`src/rtl/yuv_to_rgb_seq.sv`:
```
// Multi-cycle YUV->RGB converter: one shared signed multiplier sequenced by a
// six-state FSM. Each chroma term is rounded on its own, then summed into
// per-channel accumulators and saturated to YW bits in the final state.
module yuv_to_rgb_seq #(
  parameter int YW   = 8,
  parameter int CW   = 9,
  parameter int FRAC = 8,
  parameter int C_RV = 359,
  parameter int C_GU = 88,
  parameter int C_GV = 183,
  parameter int C_BU = 454
) (
  input  logic          clk,
  input  logic          rst_n,
  input  logic          start,
  input  logic [YW-1:0] y_in,
  input  logic [CW-1:0] u_in,
  input  logic [CW-1:0] v_in,
  output logic          busy,
  output logic          done,
  output logic [YW-1:0] r_out,
  output logic [YW-1:0] g_out,
  output logic [YW-1:0] b_out
);

  localparam int KW = 12;        // signed coefficient width
  localparam int PW = CW + 12;   // product width, headroom for the rounding add
  localparam int AW = 12;        // accumulator width

  localparam logic signed [KW-1:0] K_RV = KW'(C_RV);
  localparam logic signed [KW-1:0] K_GU = KW'(C_GU);
  localparam logic signed [KW-1:0] K_GV = KW'(C_GV);
  localparam logic signed [KW-1:0] K_BU = KW'(C_BU);
  localparam logic signed [PW-1:0] RND  = PW'(2 ** (FRAC - 1));
  localparam logic signed [AW-1:0] MAXV = AW'((2 ** YW) - 1);

  typedef enum logic [2:0] {
    IDLE = 3'd0,
    M_RV = 3'd1,
    M_GU = 3'd2,
    M_GV = 3'd3,
    M_BU = 3'd4,
    SAT  = 3'd5
  } state_t;

  state_t                state_q, state_d;
  logic [YW-1:0]         y_q, y_d;
  logic [CW-1:0]         u_q, u_d, v_q, v_d;
  logic signed [AW-1:0]  acc_r_q, acc_r_d, acc_g_q, acc_g_d, acc_b_q, acc_b_d;
  logic [YW-1:0]         r_q, r_d, g_q, g_d, b_q, b_d;
  logic                  done_q, done_d;

  logic signed [CW-1:0]  mul_x;
  logic signed [KW-1:0]  mul_c;
  logic signed [PW-1:0]  prod_rnd;
  logic signed [AW-1:0]  term;
  logic signed [AW-1:0]  y_ext;

  function automatic logic [YW-1:0] sat(input logic signed [AW-1:0] a);
    if (a[AW-1])      sat = '0;
    else if (a > MAXV) sat = '1;
    else              sat = a[YW-1:0];
  endfunction

  // Operand/coefficient select for the shared multiplier, then round and floor-shift.
  always_comb begin
    mul_x = $signed(u_q);
    mul_c = K_GU;
    case (state_q)
      M_RV:    begin mul_x = $signed(v_q); mul_c = K_RV; end
      M_GU:    begin mul_x = $signed(u_q); mul_c = K_GU; end
      M_GV:    begin mul_x = $signed(v_q); mul_c = K_GV; end
      M_BU:    begin mul_x = $signed(u_q); mul_c = K_BU; end
      default: ;
    endcase
    prod_rnd = PW'(mul_x) * PW'(mul_c) + RND;
    term     = AW'(prod_rnd >>> FRAC);
    y_ext    = $signed({{(AW-YW){1'b0}}, y_q});
  end

  // Next-state, operand capture, accumulation and saturation.
  always_comb begin
    state_d = state_q;
    y_d     = y_q;
    u_d     = u_q;
    v_d     = v_q;
    acc_r_d = acc_r_q;
    acc_g_d = acc_g_q;
    acc_b_d = acc_b_q;
    r_d     = r_q;
    g_d     = g_q;
    b_d     = b_q;
    done_d  = 1'b0;
    case (state_q)
      IDLE: if (start) begin
        state_d = M_RV;
        y_d     = y_in;
        u_d     = u_in;
        v_d     = v_in;
      end
      M_RV: begin acc_r_d = y_ext + term;   state_d = M_GU; end
      M_GU: begin acc_g_d = y_ext - term;   state_d = M_GV; end
      M_GV: begin acc_g_d = acc_g_q - term; state_d = M_BU; end
      M_BU: begin acc_b_d = y_ext + term;   state_d = SAT;  end
      SAT: begin
        r_d     = sat(acc_r_q);
        g_d     = sat(acc_g_q);
        b_d     = sat(acc_b_q);
        done_d  = 1'b1;
        state_d = IDLE;
      end
      default: state_d = IDLE;
    endcase
  end

  // State, operand, accumulator and output registers.
  always_ff @(posedge clk or negedge rst_n) begin
    if (!rst_n) begin
      state_q <= IDLE;
      y_q     <= '0;
      u_q     <= '0;
      v_q     <= '0;
      acc_r_q <= '0;
      acc_g_q <= '0;
      acc_b_q <= '0;
      r_q     <= '0;
      g_q     <= '0;
      b_q     <= '0;
      done_q  <= 1'b0;
    end else begin
      state_q <= state_d;
      y_q     <= y_d;
      u_q     <= u_d;
      v_q     <= v_d;
      acc_r_q <= acc_r_d;
      acc_g_q <= acc_g_d;
      acc_b_q <= acc_b_d;
      r_q     <= r_d;
      g_q     <= g_d;
      b_q     <= b_d;
      done_q  <= done_d;
    end
  end

  assign busy  = (state_q != IDLE);
  assign done  = done_q;
  assign r_out = r_q;
  assign g_out = g_q;
  assign b_out = b_q;

endmodule

```
`config.mk`:
```
export PLATFORM = ihp-sg13g2
export DESIGN_NAME = yuv_to_rgb_seq
export DESIGN_NICKNAME = d
export VERILOG_FILES = /design/src/rtl/yuv_to_rgb_seq.sv
export SDC_FILE = /design/constraint.sdc
export NUM_CORES = 1
export LEC_CHECK = 0
export BUFFER_PORTS_ARGS = -buffer_cell sg13g2_buf_2
export CAP_MARGIN = 5
export CELL_PAD_IN_SITES_DETAIL_PLACEMENT = 0
export CELL_PAD_IN_SITES_GLOBAL_PLACEMENT = 1
export CORE_UTILIZATION = 40
export DETAILED_ROUTE_END_ITERATION = 8
export PLACE_DENSITY_LB_ADDON = 0.1
export SETUP_SLACK_MARGIN = 0.4
export SLEW_MARGIN = 10
export SYNTH_ARGS = -nofsm -noshare
export SYNTH_HDL_FRONTEND = slang
export SYNTH_SLANG_ARGS = --single-unit
```
`constraint.sdc`:
```
create_clock -name clk -period 7.4 [get_ports clk]
set_input_delay 0.74 -clock clk [delete_from_list [all_inputs] [get_ports clk]]
set_output_delay 0.74 -clock clk [all_outputs]
set_load 0.02 [all_outputs]
```
-- Word-level counts from Yosys, hierarchy flattened
Index checks and enable logic that the tools add are counted.
- output and inout bits: 26
- register bits: 90
- bits of input ports: 29
- reduce and logical (&&, ||, !) cells: 5
- order comparisons: 3
- add/sub/neg operators: 4
- mux-type cells: 12
- eq/ne operators: 6
- $mul: 1
- operator list (kind ; count):
    8-bit 2-to-1 mux ; 6
    12-bit by 9-bit greater-than comparator with 1-bit output (second input constant) ; 3
    9-bit case mux with 3 select lines ; 1
    12-bit case mux with 2 select lines ; 1
    20-bit by 9-bit adder with 20-bit output (second input constant) ; 1
    9-bit by 10-bit multiplier with 19-bit output ; 1
    3-bit case mux with 5 select lines ; 1
    9-bit by 12-bit adder with 12-bit output ; 1
    12-bit subtractor ; 1
    9-bit by 12-bit subtractor with 12-bit output ; 1
    9-bit 2-to-1 mux ; 1
    3-bit by 2-bit == test with 1-bit output (second input constant) ; 2
    3-bit == test (second input constant) ; 2
    3-bit by 1-bit == test with 1-bit output (second input constant) ; 1
    3-bit logical NOT ; 1
    3-bit 2-to-1 mux ; 1
    3-bit nonzero test ; 1
    2-bit != test (second input constant) ; 1
    2-bit AND reduction ; 1
    2-bit nonzero test ; 1
    2-bit OR reduction ; 1
    1-bit 2-to-1 mux ; 1

-- Logic depth before layout (Yosys ltp)
Gate-level depths: netlist of run 1.
- word-level depth: 7
- depth in mapped cells: 32
- mapped depth without buffers: 22

-- Least setup slack after synthesis of run 1
No wires, ideal clock.
- kind: register to register
- from: reg state_q[2]
- to: reg acc_g_q[11]
- cell stages (with the launch flop): 27
- required time: 7.273 ns
- buffers on the path: 4
- setup slack: 3.554 ns
- arrival time: 3.719 ns
- clock period less this slack: 3.846 ns
- cell sequence: dfrbpq_1 -> buf_16 -> nor2b_2 -> buf_4 -> mux2_1 -> a22oi_1 -> nor3_1 -> a221oi_1 -> xnor2_1 -> xnor2_1 -> xor2_1 -> xor2_1 -> nor3_1 -> or3_1 -> buf_8 -> a221oi_1 -> nor4_2 -> nor2_2 -> o21ai_1 -> a21o_1 -> buf_8 -> a221oi_1 -> nor2_2 -> o21ai_1 -> nand3_1 -> xor2_1 -> o21ai_1
- word-level cells in the longest chain between the ends: 7
- elaborated cells on any way between the ends: 13
- classes of those cells: add/sub: 3; mul: 1; eq/ne: 4; mux: 3; reduce/logical: 2
- ends and longest elaborated chain (item ; RTL line ; RTL):
    start: declaration ; 46 ; state_t state_q, state_d;
    start signal: assignment ; 131 ; state_q <= state_d;
    3-bit by 2-bit == test with 1-bit output or 3-bit by 1-bit == test with 1-bit output (tied branches) ; 69, 94 ;
    2-bit OR reduction (no source line) ; -- ;
    9-bit 2-to-1 mux ; 69 ; case (state_q)
    9-bit by 10-bit multiplier with 19-bit output ; 76 ; prod_rnd = PW'(mul_x) * PW'(mul_c) + RND;
    20-bit by 9-bit adder with 20-bit output ; 76 ;
    12-bit subtractor or 9-bit by 12-bit subtractor with 12-bit output (tied branches) ; 103, 102 ;
    12-bit case mux with 2 select lines ; 94 ; case (state_q)
    end signal: assignment ; 136 ; acc_g_q <= acc_g_d;
    end: declaration ; 49 ; logic signed [AW-1:0] acc_r_q, acc_r_d, acc_g_q, acc_g_d, acc_b_q, acc_b_d;
Several ways; a longest one is shown, not always the timed one.
A chain may end at the register's enable or synchronous reset.

-- Final worst setup path of run 1
- from: reg state_q[0]
- to: reg acc_g_q[9]
The elaborated chain is that of the path after synthesis.

==> results of run 1 <==
worst min path at each step:
stage	from	to	slack (ps)
floorplan	acc_g_q[1]	acc_g_q[1]	270
global placement	acc_g_q[1]	acc_g_q[1]	290
detailed placement	acc_b_q[7]	acc_b_q[7]	300
CTS	acc_b_q[7]	acc_b_q[7]	300
global route	r_out[7]	r_out[7]	320
finish	acc_g_q[1]	acc_g_q[1]	300
cell usage in the layout (no fill, tap or decap), drive strengths merged, types with 15 or more instances in the layout:
cell type / instances
a21o: 58
a21oi: 90
a221oi: 39
a22oi: 33
and2: 30
buf: 167
dfrbpq: 88
inv: 39
mux2: 70
nand2: 101
nand2b: 24
nand3: 48
nand3b: 17
nor2: 126
nor2b: 33
nor3: 55
o21ai: 106
or2: 15
xnor2: 79
xor2: 31
metrics by stage:
step | setup slack (ps) | hold slack [ps] | instance area (um^2) | instances | util [%]
global placement | 2260 | 291 | 16700 | 1295 | 41.1
global route | 1640 | 316 | 17500 | 1320 | 43.0
detailed placement | 2190 | 297 | 16700 | 1295 | 41.1
floorplan | 3550 | 273 | 16600 | 1251 | -
CTS | 2210 | 304 | 17500 | 1320 | 43.0
finish | 2160 | 299 | 17500 | 1320 | 43.0
worst max-delay path: cells and delay by family (launching register included):
kind | cells | cell delay, ps
and+or+nand+nor | 3 | 460
buffers and inverters | 5 | 900
DFF | 1 | 220
AOI/OAI and AO/OA | 11 | 2100
xor gates and xnor gates | 6 | 1400
registers in the layout, summed over array words and instances (netlist names), 8 cells and up:
signal	flops
acc_b_q	11
r_out	8
acc_r_q	11
u_q	9
y_q	8
acc_g_q	12
b_out	8
g_out	8
v_q	9
layer usage:
layer	wire length, um	track usage [%]	share of wire, %	up-vias
Metal3	16100	13.3	43	171
Metal1	-	-	-	4608
Metal4	1210	0.0459	3.2	2
Metal5	40	0	0.11	-
Metal2	20200	22.2	54	4104
area by class of cell:
type	count	area (um^2)
clock inverter	8	43.5
timing repair buffer	150	1190
clock buffer	17	749
multi-input combinational	1026	11000
sequential	88	4310
fill	2555	23200
inverter	31	172
cells by family after synthesis:
family	after synthesis	share of synthesized area [%]
AO/OA/AOI/OAI	326	20.9
XOR/XNOR	110	9.64
buffers and inverters	137	7.38
flip-flops	88	26.0
multiplexers	70	7.67
AND/OR/NAND/NOR	520	28.4
==> summary.md, run 1 <==
| Metric | Value |
|---|---|
| Ys Warns | `1` |
| Setup TNS | `0 ps` |
| Clk buf depth | `2` |
| RD Place Congestion | `0.485` |
| Reg-to-reg slack, setup | `around 2200 ps` |
| CP endpoint kind | `flop` |
| DIE AREA | `roughly 57000 um^2` |
| CP startpoint | `state_q[0]` |
| Max-fanout violation count | `1` |
| Site Rows | `53` |
| Post-CTS setup buffers | `0` |
| Reg2Reg Depth | `25` |
| DRC | `0` |
| Dominant synthesized flop cell | `dfrbpq_1` |
| Most used cell, CP | `a221oi_1` |
| Hold Fails Final Rpt | `0` |
| Antenna diodes | `0` |
| Synth Net Count | `1280` |
| Crit Reg-Reg Startpoint | `state_q[0]` |
| Hold-fix buffers, CTS | `0` |
| Critical path type | `flop to flop` |
| WL per Instance | `between 20 and 30 um` |
| Yosys reg bits | `between 80 and 90` |
| H-Tree Depth | `4` |
| Fin crit share | `70.8%` |
| Hold crit path type | `flop to flop` |
| Max Freq | `191 MHz` |
| Max-slew violations | `0` |
| Post-CTS sizing | `0` |
| Crit Path Max Fanout | `8` |
| Synth Cell Area | `roughly 17000 um^2` |
| Maxcap violations | `0` |
| RSZ-0062 raised after global routing | `no` |
| GRT Total Usage | `8.65%` |
| Die width | `239 um` |
| Core Area | `40700 um^2` |
| Most frequent cell after synthesis | `nor2_1` |
| Hpwl dp | `just over 30000 um` |
| First-pass GRT wire length | `58200 um` |
| Hold Crit Depth | `2` |
| Crit-path max cell delay | `roughly 370 ps` |
| Die span in y | `239 um` |
| Pin count of the biggest net entering global routing | `17` |
| Slew headroom | `80.4%` |
| Initial antenna violation count | `0` |
| Post-route ant nets | `0` |
| Clk Latency, worst-skew pair | `310 ps` |
| Critical Path Start Type | `flop` |
| Syn_area_per_cell | `13.2 um^2` |
| Synth top cells by count | `nor2_1, o21ai_1, nand2_1` |
| Tap cell count | `0` |
| CTS tree | `built` |
| Final #Nets | `1343` |
| Min Tclk post-route | `approximately 5200 ps` |
| Vias | `8885` |
| R2r endpoint | `acc_g_q[9]` |
| Final setup viols | `0` |
| Synth unique cells | `38` |
| I/O Buffers | `54` |
| 1st-pass router iterations | `4` |
| Worst EP required | `around 7600 ps` |
| Failing checks | `max-fanout violations` |
| Top post-synthesis cells by area | `dfrbpq_1, mux2_1, xnor2_1` |
| Clock Skew | `13.8 ps` |
| Initial Util | `between 40 and 50%` |
| Vias in the first global route | `between 8000 and 9000` |
| Root Buffer Master | `buf_8` |
| Critical path destination | `acc_g_q[9]` |
| Final WL | `approximately 37000 um` |
| Slew @ Worst Pin | `492 ps` |
| Outcome | `finished, violations left` |
| Post-synthesis sequential area ratio | `26.0%` |
| # clock sinks | `88` |
| Total gr overflow | `0` |
| Post-Syn Instances | `1251` |
| Area grow syn2layout | `5.61%` |
| Total CTS buffers | `17` |
| Layout cell share with drive strength beyond 1 | `about 7%` |
| Initial drt markers | `455` |
| Clock-pin slew of the registers on the worst-case setup and hold paths | `30 ps` |
| Synth area leader | `dfrbpq_1` |
| Worst path slowest cell | `xor2_1` |
| Synth top area share | `a little over a quarter` |
| IO Count | `55` |
| DR vias/cell | `6.73` |
| Arrival @ worst endpoint | `~5400 ps` |
Power of run 1 is not shown: default switching activity piles up to over one toggle a cycle in this logic, so the estimate is an artifact.
==> inputs of run 2 (changes only) <==
Clock period 7.4 ns to 4.4 ns, I/O delays scaled along.
==> run 2 against run 1 <==
  * The run still ends with max-fanout violations unresolved
  * Critical path depth increased by 6
  * Worst hold slack about the same
  * Clock skew decreased by 3.5 ps
  * Fmax increased by 32%
  * Via count increased by 9.9%
  * Largest cell class unchanged
  * Flip-flop and latch count unchanged
  * Die area unchanged
  * First-iteration DRC count increased by 45%
  * Critical endpoint unchanged
  * Global-route usage increased by 0.51 points
==> summary.md, run 2 (synthesis results as in run 1) <==
| Metric | Value |
|---|---|
| Outcome | `finished, violations left` |
| Failing checks | `max-fanout violations` |
| Max-slew violations | `0` |
| Slew @ Worst Pin | `338 ps` |
| Slew headroom | `86.5%` |
| Total gr overflow | `0` |
| Crit Path Max Fanout | `8` |
| Metal4 Use GR | `0%` |
| Crit-path max cell delay | `230 ps` |
| Most used cell, CP | `buf_1` |
| Worst path buffer plus inverter count | `11` |
| RD Place Congestion | `around 0.47` |
| DRC | `0` |
| Tap cell count | `0` |
| CP endpoint kind | `flop` |
| Worst path slowest cell | `and4_1` |
| Commonest non-fill, non-tap cell in the layout | `buf_1` |
| Die span in y | `between 200 and 250 um` |
| Worst EP required | `4560 ps` |
| Setup TNS | `0 ps` |
| Area grow syn2layout | `17.8%` |
| GRT Total Usage | `9.15%` |
| Vias | `9762` |
| Final setup viols | `0` |
| Clk buf depth | `2` |
| Worst path top cell family by delay | `buffers and inverters` |
| Grt peak-use layer | `Metal2` |
| Root Buffer Master | `buf_8` |
| Top flop regs | `acc_g_q: 12 flops, acc_b_q: 11 flops, acc_r_q: 11 flops` |
| # clock sinks | `88` |
| Metal3 Track Usage GR | `a little over an eighth` |
| Antenna diodes | `0` |
| Clk Latency, worst-skew pair | `310 ps` |
| Placed cells | `1346` |
| Max-fanout violation count | `1` |
| Min Tclk post-route | `3980 ps` |
| Initial antenna violation count | `0` |
| Hpwl dp | `31400 um` |
| Site Rows | `53` |
| Final WL | `40300 um` |
| Critical path type | `flop to flop` |
| FILL cells | `2550` |
| Layout cell share with drive strength beyond 1 | `between 10% and 20%` |
| IO Count | `between 50 and 60` |
| Commonest non-fill, non-tap cells in the layout | `buf_1, nor2_1, buf_2` |
| Initial drt markers | `658` |
| Post-route setup slack | `420 ps` |
| Final #Nets | `1547` |
| H-Tree Depth | `4` |
| Hold Fails Final Rpt | `0` |
| CTS tree | `built` |
| Hold Crit Depth | `2` |
| Die width | `around 240 um` |
| Place WS | `-40.7 ps` |
| Total CTS buffers | `17` |
| WL per Instance | `26.5 um` |
| Hold crit path type | `flop to flop` |
| Top reg by flops | `acc_g_q` |
| Clock Skew | `10.3 ps` |
| CP startpoint | `state_q[0]` |
| DR vias/cell | `6.41` |
| Arrival @ worst endpoint | `4140 ps` |
| First-pass GRT wire length | `61700 um` |
| Vias in the first global route | `around 9500` |
| Core Area | `a little over 40000 um^2` |
| Post-route ant nets | `0` |
| Initial Util | `40.7%` |
| I/O Buffers | `54` |
| Crit Reg-Reg Startpoint | `state_q[0]` |
| 1st-pass router iterations | `5` |
| Non-filler cells, final | `1524` |
| RSZ-0062 raised after global routing | `yes` |
| R2r endpoint | `acc_g_q[9]` |
| Reg-to-reg slack, setup | `420 ps` |
| Fin crit share | `90.5%` |
| Maxcap violations | `0` |
| Clock-pin slew of the registers on the worst-case setup and hold paths | `30 ps` |
| Hold Crit Endpoint | `acc_g_q[4]` |
| Hold-fix buffers, CTS | `0` |
| Global-route Metal2 utilization | `about 24%` |
| Reg2Reg Depth | `31` |
| Max FFs per register | `12` |
| Max Freq | `between 200 and 300 MHz` |
| Pin count of the biggest net entering global routing | `17` |
| Critical Path Start Type | `flop` |
| Hold_sp | `acc_g_q[4]` |
| DIE AREA | `about 57000 um^2` |
## run 2: worst min-delay path: cells and delay by family (launching register included)
family | cells | cell delay [ps]
flops | 1 | 190
simple gates | 1 | 40
compound gates | 1 | 40
## run 2: worst max-delay path by stage
stage | end | slack [ps] | depth (start not counted)
floorplan | acc_g_q[11] | 550 | 26
global placement | acc_g_q[8] | 8 | 26
detailed placement | acc_g_q[9] | -40 | 24
CTS | acc_g_q[9] | 400 | 29
global route | acc_g_q[9] | 120 | 33
finish | acc_g_q[9] | 420 | 31
## run 2: per-stage QoR
step                util [%]  hold WS (ps)  area [um^2]
finish                  48.0           299        19500
global placement        42.1           291        17100
detailed placement      42.1           292        17100
global route            48.0           272        19500
floorplan                  -           273        16600
CTS                     45.5           271        18500
## run 2: what timing repair did
item,in CTS,in global routing
endpoints found under the setup margin,19,19
gates resized for setup,25,79
endpoints found under the hold margin,0,0
setup buffers,66,87
pin swaps,44,89
## run 2: routing by layer
| metal | routed length (um) | vias to the layer above | share of wire, % |
|---|---|---|---|
| Metal5 | 4 | - | 0.0099 |
| Metal4 | 1550 | 2 | 3.8 |
| Metal3 | 16700 | 249 | 41 |
| Metal2 | 22100 | 4498 | 55 |
| Metal1 | - | 5013 | - |
## run 2: layout make-up
| class | count | area, um^2 | share of cell area, % |
|---|---|---|---|
| clock buffers | 17 | 749 | 3.84 |
| clock inverters | 8 | 43.5 | 0.223 |
| inverters | 31 | 174 | 0.892 |
| multi-input cells | 1026 | 11200 | 57.5 |
| flip-flops and latches | 88 | 4320 | 22.1 |
| repair buffers | 354 | 3010 | 15.4 |
Power of run 2 is left out for the same reason.
==> inputs of run 3 (changes only) <==
Settings changed: ABC_CLOCK_PERIOD_IN_PS set to 4400, CELL_PAD_IN_SITES_DETAIL_PLACEMENT 0 to 1, CELL_PAD_IN_SITES_GLOBAL_PLACEMENT 1 to 2, CORE_UTILIZATION 40 to 37, PLACE_DENSITY set to 0.83, PLACE_DENSITY_LB_ADDON 0.1 to not set.
==> run 3 against run 2 <==
  * The flow still finishes with violations (max-fanout violations)
  * Clock skew rose by 7.0 ps
  * First-iteration DRC count fell by 4.4%
  * Die area rose by 6.9%
  * Via count rose by 5.7%
  * Final area rose by 2.7%
  * Non-clock buffer count rose by 46
  * Cell count rose by 3.0%
  * Critical path depth fell by 4
  * Fmax fell by 3.9%
  * Flip-flop and latch count did not move
  * Routed wire length rose by 14%
  * Global-route usage rose by 0.084 points
  * Critical path type unchanged
==> summary.md, run 3 (synthesis results as in run 1) <==
| Metric | Value |
|---|---|
| 1st-pass router iterations | `5` |
| Worst EP required | `4580 ps` |
| Critical path type | `flop to flop` |
| Hold Crit Depth | `1` |
| Critical Path Start Type | `flop` |
| Commonest non-fill, non-tap cells in the layout | `buf_1, buf_2, o21ai_1` |
| Initial drt markers | `between 600 and 700` |
| Crit Reg-Reg Startpoint | `state_q[2]` |
| Setup TNS | `0 ps` |
| Slew headroom | `85.1%` |
| Crit-path max cell delay | `310 ps` |
| Multi-input gate area | `~11000 um^2` |
| Hold Crit Endpoint | `g_out[5]` |
| Outcome | `finished, violations left` |
| Crit Path Max Fanout | `8` |
| Total CTS buffers | `17` |
| DRC | `0` |
| Min Tclk post-route | `4140 ps` |
| Pin count of the biggest net entering global routing | `17` |
| Reg-to-reg slack, setup | `260 ps` |
| Area grow syn2layout | `20.9%` |
| Max Freq | `241 MHz` |
| Max-slew violations | `0` |
| Clock Skew | `~17 ps` |
| Slew @ Worst Pin | `around 370 ps` |
| CP endpoint kind | `flop` |
| Vias | `10300` |
| Most used cell, CP | `a221oi_1` |
| Root Buffer Master | `buf_8` |
| Clk buf depth | `2` |
| Clk Latency, worst-skew pair | `roughly 310 ps` |
| Final setup viols | `0` |
| Max-fanout violation count | `1` |
| Worst path buffer plus inverter count | `5` |
| Final #Nets | `1593` |
| Worst path top cell family by delay | `simple AND/OR/NAND/NOR gates` |
| IO Count | `55` |
| RD Place Congestion | `between 0.4 and 0.5` |
| Total gr overflow | `0` |
| Die span in y | `about 250 um` |
| Arrival @ worst endpoint | `4320 ps` |
| Worst path slowest cell | `a221oi_1` |
| WL per Instance | `29.3 um` |
| Top flop regs | `acc_g_q: 12 flops, acc_b_q: 11 flops, acc_r_q: 11 flops` |
| Initial antenna violation count | `0` |
| Final WL | `45900 um` |
| DIE AREA | `between 60000 and 70000 um^2` |
| Reg2Reg Depth | `27` |
| FILL cells | `3283` |
| Hold Fails Final Rpt | `0` |
| Reg area | `4320 um^2` |
| I/O Buffers | `54` |
| Initial Util | `37.7%` |
| GRT Total Usage | `under 10%` |
| # clock sinks | `88` |
| Max FFs per register | `12` |
| Hold crit path type | `flop to flop` |
| Crit. path cell count | `27` |
| Die width | `247 um` |
| H-Tree Depth | `4` |
| Layout cell share with drive strength beyond 1 | `16.2%` |
| CTS tree | `built` |
| Commonest non-fill, non-tap cell in the layout | `buf_1` |
| Maxcap violations | `0` |
| Antenna diodes | `0` |
| Hold_sp | `g_out[5]` |
| Top reg by flops | `acc_g_q` |
| Post-route ant nets | `0` |
| First-pass GRT wire length | `66100 um` |
| R2r endpoint | `acc_r_q[9]` |
| Tap cell count | `0` |
| Hold-fix buffers, CTS | `0` |
| Clock-pin slew of the registers on the worst-case setup and hold paths | `30 ps` |
| Core Area | `43900 um^2` |
| Fin crit share | `a little over nine tenths` |
| Failing checks | `max-fanout violations` |
| RSZ-0062 raised after global routing | `yes` |
| CP startpoint | `state_q[2]` |
| Hpwl dp | `approximately 34000 um` |
| Vias in the first global route | `~9600` |
| Site Rows | `55` |
| DR vias/cell | `6.57` |
## run 3: changes by cell type in the layout (fill, tap and decap cells not counted), sizes merged
cell	previous run	this run
buf	371	417
## run 3: what timing repair did
action,CTS,global route
gates resized for setup,37,112
setup endpoints to repair,19,19
pin swaps,56,127
setup buffers,78,125
endpoints found under the hold margin,0,0
## run 3: layout make-up
type                       instances  share of cell area, %
clock buffer                      17                   3.74
clock inverter                     8                  0.217
inverter                          31                  0.869
multi-input combinational       1026                   56.3
sequential                        88                   21.6
timing repair buffer             400                   17.3
## run 3: worst max path at each step
| stage | to |
|---|---|
| 3_3_place_gp | acc_b_q[9] |
| 5_1_grt | acc_b_q[9] |
| 6_report | acc_r_q[9] |
| 4_1_cts | acc_g_q[11] |
| 2_1_floorplan | acc_g_q[11] |
| 3_5_place_dp | acc_g_q[9] |
## run 3: per-stage QoR
| stage | std cells | setup WS (ps) | hold WS [ps] | area, um^2 | utilization (%) |
|---|---|---|---|---|---|
| final | 1570 | 259 | 306 | 20000 | 45.6 |
| after global placement | 1342 | 70.0 | 295 | 17100 | 38.8 |
| after global routing | 1570 | -27.0 | 283 | 20000 | 45.6 |
| after detailed placement | 1342 | -59.9 | 297 | 17100 | 38.8 |
| after floorplan | 1251 | 554 | 273 | 16600 | - |
| after CTS | 1445 | 402 | 297 | 18600 | 42.3 |
## run 3: metal layers
layer | track usage (%) | share of wire [%] | wire length, um | vias to the layer above
Metal5 | 0 | 0.10 | 47 | -
Metal4 | 0.450 | 6.2 | 2840 | 6
Metal3 | 13.7 | 40 | 18500 | 357
Metal2 | 23.9 | 53 | 24500 | 4844
Metal1 | - | - | - | 5107
Power of run 3 is left out for the same reason.
